[config.mk]
export PLATFORM = asap7
export DESIGN_NAME = mantissa_normalizer_flat
export DESIGN_NICKNAME = d
export VERILOG_FILES = /design/src/rtl/mantissa_normalizer_if.sv /design/src/rtl/mantissa_normalizer.sv /design/src/flat_wrapper.sv
export SDC_FILE = /design/constraint.sdc
export NUM_CORES = 1
export LEC_CHECK = 0
export BUFFER_PORTS_ARGS = -buffer_cell BUFx3_ASAP7_75t_R
export CORE_MARGIN = 1
export CORE_UTILIZATION = 35
export CORNER = TC
export CTS_CLUSTER_DIAMETER = 40
export DETAILED_ROUTE_END_ITERATION = 7
export PLACE_DENSITY = 0.55
export SLEW_MARGIN = 20
export SYNTH_ARGS = -nofsm -noshare
export SYNTH_HDL_FRONTEND = slang
export SYNTH_SLANG_ARGS = --single-unit
[constraint.sdc]
# times in ps, capacitances in fF
create_clock -name clk -period 623 [get_ports clk]
set_clock_uncertainty 20 [all_clocks]
set_input_delay 31.15 -clock clk [delete_from_list [all_inputs] [get_ports clk]]
set_output_delay 31.15 -clock clk [all_outputs]
set_load 0.5 [all_outputs]
[src/rtl/mantissa_normalizer_if.sv]
// Handshake bundle between the FP add/sub result stage, the normalizer and the round/pack stage.
// The slave side is the normalizer; the master side is its environment.
interface mantissa_normalizer_if #(
  parameter int unsigned MANT_W = 24,
  parameter int unsigned EXP_W  = 8,
  parameter int unsigned CNT_W  = 5
);
  logic              in_valid;
  logic              in_ready;
  logic [MANT_W-1:0] in_mant;
  logic [EXP_W-1:0]  in_exp;
  logic              out_valid;
  logic              out_ready;
  logic [MANT_W-1:0] out_mant;
  logic [EXP_W-1:0]  out_exp;
  logic [CNT_W-1:0]  out_shift;
  logic              out_zero;
  logic              out_denorm;

  modport master (
    output in_valid, in_mant, in_exp, out_ready,
    input  in_ready, out_valid, out_mant, out_exp, out_shift, out_zero, out_denorm
  );

  modport slave (
    input  in_valid, in_mant, in_exp, out_ready,
    output in_ready, out_valid, out_mant, out_exp, out_shift, out_zero, out_denorm
  );
endinterface

[src/rtl/mantissa_normalizer.sv]
// Multi-cycle left-normalizer: shifts the mantissa one bit per cycle until the hidden-one
// position is set or the exponent bottoms out, reporting the applied shift count.
module mantissa_normalizer #(
  parameter int unsigned MANT_W = 24,
  parameter int unsigned EXP_W  = 8,
  parameter int unsigned CNT_W  = 5
) (
  input  logic                    clk,
  input  logic                    rst_n,
  mantissa_normalizer_if.slave    bus
);

  typedef enum logic [1:0] {IDLE, SHIFT, DONE} state_t;

  state_t            state_q, state_d;
  logic [MANT_W-1:0] mant_q, mant_d;
  logic [EXP_W-1:0]  exp_q, exp_d;
  logic [CNT_W-1:0]  shift_q, shift_d;
  logic              zero_q, zero_d;
  logic              denorm_q, denorm_d;

  // State and datapath registers; reset discards any operand in flight.
  always_ff @(posedge clk or negedge rst_n) begin
    if (!rst_n) begin
      state_q  <= IDLE;
      mant_q   <= '0;
      exp_q    <= '0;
      shift_q  <= '0;
      zero_q   <= 1'b0;
      denorm_q <= 1'b0;
    end else begin
      state_q  <= state_d;
      mant_q   <= mant_d;
      exp_q    <= exp_d;
      shift_q  <= shift_d;
      zero_q   <= zero_d;
      denorm_q <= denorm_d;
    end
  end

  // Next-state and datapath update.
  always_comb begin
    state_d  = state_q;
    mant_d   = mant_q;
    exp_d    = exp_q;
    shift_d  = shift_q;
    zero_d   = zero_q;
    denorm_d = denorm_q;

    unique case (state_q)
      IDLE: begin
        if (bus.in_valid) begin
          shift_d  = '0;
          zero_d   = 1'b0;
          denorm_d = 1'b0;
          if (bus.in_mant == '0) begin
            // A zero mantissa never finds a leading one: report a full-width shift.
            mant_d  = '0;
            exp_d   = '0;
            shift_d = CNT_W'(MANT_W);
            zero_d  = 1'b1;
            state_d = DONE;
          end else begin
            mant_d  = bus.in_mant;
            exp_d   = bus.in_exp;
            state_d = SHIFT;
          end
        end
      end
      SHIFT: begin
        if (mant_q[MANT_W-1]) begin
          state_d = DONE;
        end else if (exp_q == '0) begin
          denorm_d = 1'b1;
          state_d  = DONE;
        end else begin
          mant_d  = {mant_q[MANT_W-2:0], 1'b0};
          exp_d   = exp_q - EXP_W'(1);
          shift_d = shift_q + CNT_W'(1);
        end
      end
      DONE: begin
        if (bus.out_ready) state_d = IDLE;
      end
      default: state_d = IDLE;
    endcase
  end

  assign bus.in_ready   = (state_q == IDLE);
  assign bus.out_valid  = (state_q == DONE);
  assign bus.out_mant   = mant_q;
  assign bus.out_exp    = exp_q;
  assign bus.out_shift  = shift_q;
  assign bus.out_zero   = zero_q;
  assign bus.out_denorm = denorm_q;

endmodule
[src/flat_wrapper.sv]
// flat-port wrapper written by rule: the top's interface ports become plain ports
module mantissa_normalizer_flat 
#(
  parameter int unsigned MANT_W = 24,
  parameter int unsigned EXP_W  = 8,
  parameter int unsigned CNT_W  = 5
)
  (clk, rst_n, bus_in_valid, bus_in_mant, bus_in_exp, bus_out_ready, bus_in_ready, bus_out_valid, bus_out_mant, bus_out_exp, bus_out_shift, bus_out_zero, bus_out_denorm);
  mantissa_normalizer_if #(.MANT_W(MANT_W), .EXP_W(EXP_W), .CNT_W(CNT_W)) bus_i ();
  input  logic clk;
  input  logic rst_n;
  input wire logic [$bits(bus_i.in_valid)-1:0] bus_in_valid;
  input wire logic [$bits(bus_i.in_mant)-1:0] bus_in_mant;
  input wire logic [$bits(bus_i.in_exp)-1:0] bus_in_exp;
  input wire logic [$bits(bus_i.out_ready)-1:0] bus_out_ready;
  output wire logic [$bits(bus_i.in_ready)-1:0] bus_in_ready;
  output wire logic [$bits(bus_i.out_valid)-1:0] bus_out_valid;
  output wire logic [$bits(bus_i.out_mant)-1:0] bus_out_mant;
  output wire logic [$bits(bus_i.out_exp)-1:0] bus_out_exp;
  output wire logic [$bits(bus_i.out_shift)-1:0] bus_out_shift;
  output wire logic [$bits(bus_i.out_zero)-1:0] bus_out_zero;
  output wire logic [$bits(bus_i.out_denorm)-1:0] bus_out_denorm;
  assign bus_i.in_valid = bus_in_valid;
  assign bus_i.in_mant = bus_in_mant;
  assign bus_i.in_exp = bus_in_exp;
  assign bus_i.out_ready = bus_out_ready;
  assign bus_in_ready = bus_i.in_ready;
  assign bus_out_valid = bus_i.out_valid;
  assign bus_out_mant = bus_i.out_mant;
  assign bus_out_exp = bus_i.out_exp;
  assign bus_out_shift = bus_i.out_shift;
  assign bus_out_zero = bus_i.out_zero;
  assign bus_out_denorm = bus_i.out_denorm;
  mantissa_normalizer #(.MANT_W(MANT_W), .EXP_W(EXP_W), .CNT_W(CNT_W)) u_core (.clk(clk), .rst_n(rst_n), .bus(bus_i));
endmodule
==> results of run 1 <==
power by group through the flow:
stage	clock, W	combinational (W)	sequential (W)
2_1_floorplan	0	0.000158	0.000164
3_3_place_gp	0	0.000225	0.000173
3_5_place_dp	0	0.000226	0.000172
4_1_cts	0.0000422	0.000233	0.000170
5_1_grt	0.0000442	0.000245	0.000173
6_report	0.0000412	0.000230	0.000169
per-stage QoR:
step                utilization, %  worst slack (ps)
floorplan                        -               295
global placement              46.0               210
detailed placement            46.0               205
CTS                           49.9               201
global route                  50.0               174
finish                        50.0               186
per-layer routing:
layer | global-route usage, % | share of wire (%)
M7 | 0 | 0
M2 | 16.2 | 40
M4 | 2.42 | 8.0
M5 | 2.33 | 4.3
M3 | 14.0 | 48
M6 | 0 | 0
cell usage in the layout, fill, tap and decap left out, types with 6 or more instances in the layout:
| master | synthesis | routed |
|---|---|---|
| BUFx3 | 6 | 78 |
| BUFx2 | 8 | 49 |
| INVx1 | 47 | 47 |
| DFFASRHQNx1 | 41 | 41 |
| TIEHIx1 | 1 | 41 |
| NAND2x1 | 30 | 30 |
| OA211x2 | 27 | 27 |
| AOI21x1 | 25 | 25 |
| AO21x1 | 18 | 18 |
| OA21x2 | 6 | 6 |
| OR4x1 | 6 | 6 |
| OR3x1 | 6 | 6 |
area by class of cell:
cell class / instances / area (µm²) / share of cell area, %
multi-input combinational: 152 / 16.1 / 33.4
clock inverter: 1 / 0.0729 / 0.151
timing repair buffer: 121 / 9.96 / 20.6
clock buffer: 7 / 0.612 / 1.27
sequential: 41 / 15.5 / 32.2
tie: 41 / 1.79 / 3.72
tap: 72 / 2.10 / 4.35
inverter: 47 / 2.06 / 4.26
worst paths after layout:
kind | startpoint | to | slack, ps | cells after the start
max | u_core.state_q[0] | u_core.bus.out_exp[3] | 186 | 5
min | bus_in_valid | u_core.bus.out_denorm | 3 | 4
max reg2reg | u_core.state_q[0] | u_core.bus.out_exp[3] | 186 | 5
min reg2reg | u_core.bus.out_shift[4] | u_core.bus.out_shift[4] | 36 | 1
max in group asynchronous | rst_n | u_core.state_q[1] | 523 | 3
min in group asynchronous | rst_n | u_core.bus.out_mant[2] | 14 | 3
flip-flops by register name, indices dropped and copies added (netlist names):
signal and cells:
u_core.bus.out_mant 24, u_core.bus.out_exp 8, u_core.bus.out_shift 5, u_core.state_q 2, u_core.bus.out_denorm 1, u_core.bus.out_zero 1
logic make-up after synthesis:
group                  share of synthesized area [%]
AOI/OAI and AO/OA                               27.9
and+or+nand+nor                                 18.3
buffers and inverters                           9.08
DFF                                             44.6
other                                          0.125
critical path: stages (launching register included):
cell and delay (ps):
DFFASRHQNx1 100, INVx1 28, AND2x2 53, AO211x2 104, OR5x2 59, OA211x2 27
==> qor.yml, run 1 <==
grt_pass1_vias: 2851
layout-drive-gt1-share_pct: 42.7
worst_ep_required_time_ps: 639
synth_area_leaders: "DFFASRHQNx1 (45%), OA211x2 (9.0%), AOI21x1 (8.4%)"
p_int_w: 0.000266
initial_core_util_pct: 36.1
slew_viol_final: 0
rows: 36
finalHoldViolCount: 0
min_period_over_period_pct: 70.1
die_w_um: 12.0
p_seq_share_pct: 38.4
power_w: 0.000441
grt_max_degree: 42
cts_tree: "done"
yosys_warnings: 1
timing.fmax_ghz: 2.29
final.setup.tns_ps: 0
area_delta_synth_final_pct: 38.4
dpl.hpwl_um: 609
dp.cells: 431
cp.arrival_ps: 452
hold_ws_ps: 2.77
grt_use_total_pct: 7.15
m4_length_um: 67
rsz0062_at_grt: "no"
worstSkewPairLatency_ps: 55
layout.nets: 445
synthTopCellsByCount: "INVx1 (47), DFFASRHQNx1 (41), NAND2x1 (30)"
period_needed_ps: 437
pwr-share-clk_pct: 9.3
postLayoutCellArea_um2: 48.2
viasPerCell: 6.17
vias: 2972
ioPinCount: 77
switching_share_pct: 39.8
postCtsHoldBufs: 42
wl_m2_um: 337
synth_most_common_cell: "INVx1"
tightest_slew_ps: 193
wl_per_cell_um: 1.75
clkSinkCount: 41
outcome: "finished clean"
maxCapViolCount: 0
maxSlewHeadroom_pct: 39.7
grt-ovfl-total: 0
syn_area_per_cell_um2: 0.137
combPwrFrac_pct: 52.2
synth_top_area_share_pct: 44.6
cts_buffers: 5
startpoint_type: "register"
synth_area_um2: 34.9
synth_largest_area_cell: "DFFASRHQNx1"
path_clk_slew_ps: 39
grt_pass1_wl_um: 1370
yosys.cell_types.count: 28
wl_um: 842
post_dp_cell_area_um2: 44.4
coreArea_um2: 96.6
wl_m3_um: 401
ys_ff_latch: 41
p_leak_nw: 33.8
setup-violations-final: 0
ctsResizeCount: 0
path_class: "reg2reg"
clockBufferDepth: 2
power_density_nw_per_um2: 9140
synth-seq-area-share_pct: 44.6
place_congestion: 0.536
p_switching_w: 0.000175
htreeDepth: 2
diodes: 0
layoutNonFillerInstCount: 482
place.port_buffers: 76
vdd_drop_max_mv: 2.12
synth_flop_cell: "DFFASRHQNx1"
path_max_fanout: 36
dieHeight_um: 12.0
dieArea_um2: 144
dr.pass1.iters: 4
hold_path_class: "in2reg"
synth_cells: 255
final.fill_count: 574
first_iter_violations: 85
antenna_left: 0
post_cts.repair.setup_buffers: 0
synthArstFlopShare_pct: 100
route.detailed.drc: 0
end_kind: "register"
cts_root_buf: "BUFx2"
Power figures use the tool's default switching activity.
==> inputs of run 2 (changes only) <==
--- a/config.mk
+++ b/config.mk
@@ -11,7 +11,7 @@
 export CORNER = TC
 export CTS_CLUSTER_DIAMETER = 40
 export DETAILED_ROUTE_END_ITERATION = 7
-export PLACE_DENSITY = 0.55
+export PLACE_DENSITY = 0.58
 export SLEW_MARGIN = 20
 export SYNTH_ARGS = -nofsm -noshare
 export SYNTH_HDL_FRONTEND = slang
==> constraint.sdc (replaced) <==
# times in ps, capacitances in fF
create_clock -name clk -period 350 [get_ports clk]
set_clock_uncertainty 20 [all_clocks]
set_input_delay 17.5 -clock clk [delete_from_list [all_inputs] [get_ports clk]]
set_output_delay 17.5 -clock clk [all_outputs]
set_load 0.5 [all_outputs]
==> qor.yml, run 2 (synthesis results as in run 1) <==
wl_um: 927  # was 842 µm
tightest_slew_ps: 187  # was 193 ps
timing.critical_path.cells: "AND5x2, AND4x2, AO211x2, BUFx6f, AO32x1"  # was INVx1, AND2x2, AO211x2, OR5x2, OA211x2
grt-ovfl-total: 0  # unchanged
timing.rr.end: "u_core.bus.out_mant[0]"  # was u_core.bus.out_exp[3]
clkSinkCount: 41  # unchanged
worstSkewPairLatency_ps: 56  # was 55 ps
path_clk_slew_ps: 41  # was 39 ps
r2r_start: "u_core.bus.out_exp[3]"  # was u_core.state_q[0]
layout-drive-gt1-share_pct: 47.8  # was 42.7%
layout_common_cells: "BUFx3 (82), BUFx2 (80), INVx1 (47)"  # was BUFx3 (78), BUFx2 (49), INVx1 (47)
htreeDepth: 2  # unchanged
maxCapViolCount: 0  # unchanged
grt_max_degree: 42  # unchanged
min_period_over_period_pct: 98.4  # was 70.1%
hold_ws_ps: 1.31  # was 2.77 ps
outcome: "finished clean"  # unchanged
rows: 36  # unchanged
p_leak_nw: 38.0  # was 33.8 nW
final.setup.tns_ps: 0  # unchanged
end_kind: "register"  # unchanged
dr.pass1.iters: 4  # unchanged
startpoint_type: "register"  # unchanged
area_delta_synth_final_pct: 48.4  # was 38.4%
postLayoutCellArea_um2: 51.7  # was 48.2 µm²
place_congestion: 0.535  # was 0.536
largest_reg_flops: 24  # unchanged
power_density_nw_per_um2: 16100  # was 9140 nW/µm²
place.port_buffers: 76  # unchanged
first_iter_violations: 33  # was 85
dieArea_um2: 144  # unchanged
clockBufferDepth: 2  # unchanged
cts_buffers: 5  # unchanged
wl_m3_um: 429  # was 401 µm
worst_ep_required_time_ps: 368  # was 639 ps
antenna_left: 0  # unchanged
path_max_fanout: 14  # was 36
grt_pass1_wl_um: 1520  # was 1370 µm
rsz0062_at_grt: "no"  # unchanged
hold_path_class: "in2async"  # was in2reg
routed.top_layer: "M5"  # unchanged
m4_length_um: 102  # was 67 µm
post_dp_cell_area_um2: 45.3  # was 44.4 µm²
rr_worst_depth: 5  # unchanged
viasPerCell: 6.19  # was 6.17
vias: 3232  # was 2972
cts_tree: "done"  # unchanged
wl_per_cell_um: 1.78  # was 1.75 µm
initial_core_util_pct: 36.1  # unchanged
dp.cells: 439  # was 431
maxSlewHeadroom_pct: 41.5  # was 39.7%
cts_root_buf: "BUFx2"  # unchanged
ioPinCount: 77  # unchanged
cp.arrival_ps: 362  # was 452 ps
setup-violations-final: 0  # unchanged
timing.fmax_ghz: 2.90  # was 2.29 GHz
critPathLaunch: "u_core.bus.out_exp[3]"  # was u_core.state_q[0]
dpl.hpwl_um: 663  # was 609 µm
wl_m2_um: 366  # was 337 µm
coreArea_um2: 96.6  # unchanged
slew_viol_final: 0  # unchanged
critPathMaxStageDelay_ps: 78  # was 104 ps
diodes: 0  # unchanged
path_class: "reg2reg"  # unchanged
rrSetupSlack_ps: 5  # was 186 ps
vdd_drop_max_mv: 4.56  # was 2.12 mV
grt_use_total_pct: 7.86  # was 7.15%
crit_slowest_cell: "DFFASRHQNx1"  # was AO211x2
grt_pass1_vias: 3096  # was 2851
die_w_um: 12.0  # unchanged
layoutNonFillerInstCount: 522  # was 482
finalHoldViolCount: 0  # unchanged
final_common_cell: "BUFx3"  # unchanged
final.fill_count: 552  # was 574
period_needed_ps: 345  # was 437 ps
route.detailed.drc: 0  # unchanged
layout.nets: 485  # was 445
dieHeight_um: 12.0  # unchanged
==> run 2: cell count changes in the layout (fill, tap and decap cells not counted), sizes merged <==
cell	delta
BUF	+41
INV	-1
==> run 2: layer usage <==
metal,global-route usage (%),up-vias
M1,-,1225
M2,18.6,1764
M3,15.0,211
M4,3.12,32
M5,1.85,0
M6,0,0
M7,0,-
==> run 2: final cells by class <==
class                      instances  area, µm²  share of cell area (%)
sequential                        41       15.5                    30.0
inverter                          47       2.06                    3.97
timing repair buffer             161       13.2                    25.6
tap                               72       2.10                    4.06
clock buffer                       8      0.919                    1.78
tie                               41       1.79                    3.47
multi-input combinational        152       16.1                    31.1
==> run 2: where the power goes <==
group | switching (W) | internal, W | leakage (nW)
clock | 0.0000470 | 0.0000456 | 1.13
combinational | 0.000207 | 0.000234 | 29.6
sequential | 0.0000707 | 0.000230 | 7.31
==> run 2: what timing repair did <==
item | 4_1_cts | 5_1_grt
hold endpoints to repair | 76 | 2
endpoints found under the setup margin | 0 | 13
setup buffers | 0 | 0
hold buffers | 73 | 2
gates resized for setup | 0 | 3
==> run 2: worst max path at each step <==
stage | to | slack [ps]
after detailed placement | u_core.bus.out_mant[15] | 4
after CTS | u_core.bus.out_mant[18] | 2
after global placement | u_core.bus.out_mant[15] | 11
after floorplan | u_core.bus.out_mant[17] | 22
final | u_core.bus.out_mant[0] | 5
after global routing | u_core.bus.out_mant[19] | 0.2
==> run 2: worst max-delay path: cells and delay by family, from the launching register on <==
kind,cells,cell delay (ps)
flip-flops,1,78
buffers and inverters,1,35
AND/OR/NAND/NOR,2,102
AO/OA/AOI/OAI,2,86
==> run 2: through the flow <==
stage / utilization, % / total power, W / worst slack, ps
after floorplan: - / 0.000573 / 22.2
after global placement: 46.9 / 0.000730 / 11.2
after detailed placement: 46.9 / 0.000732 / 4.44
after CTS: 53.4 / 0.000837 / 1.54
after global routing: 53.6 / 0.000870 / 0.193
final: 53.6 / 0.000835 / 5.43
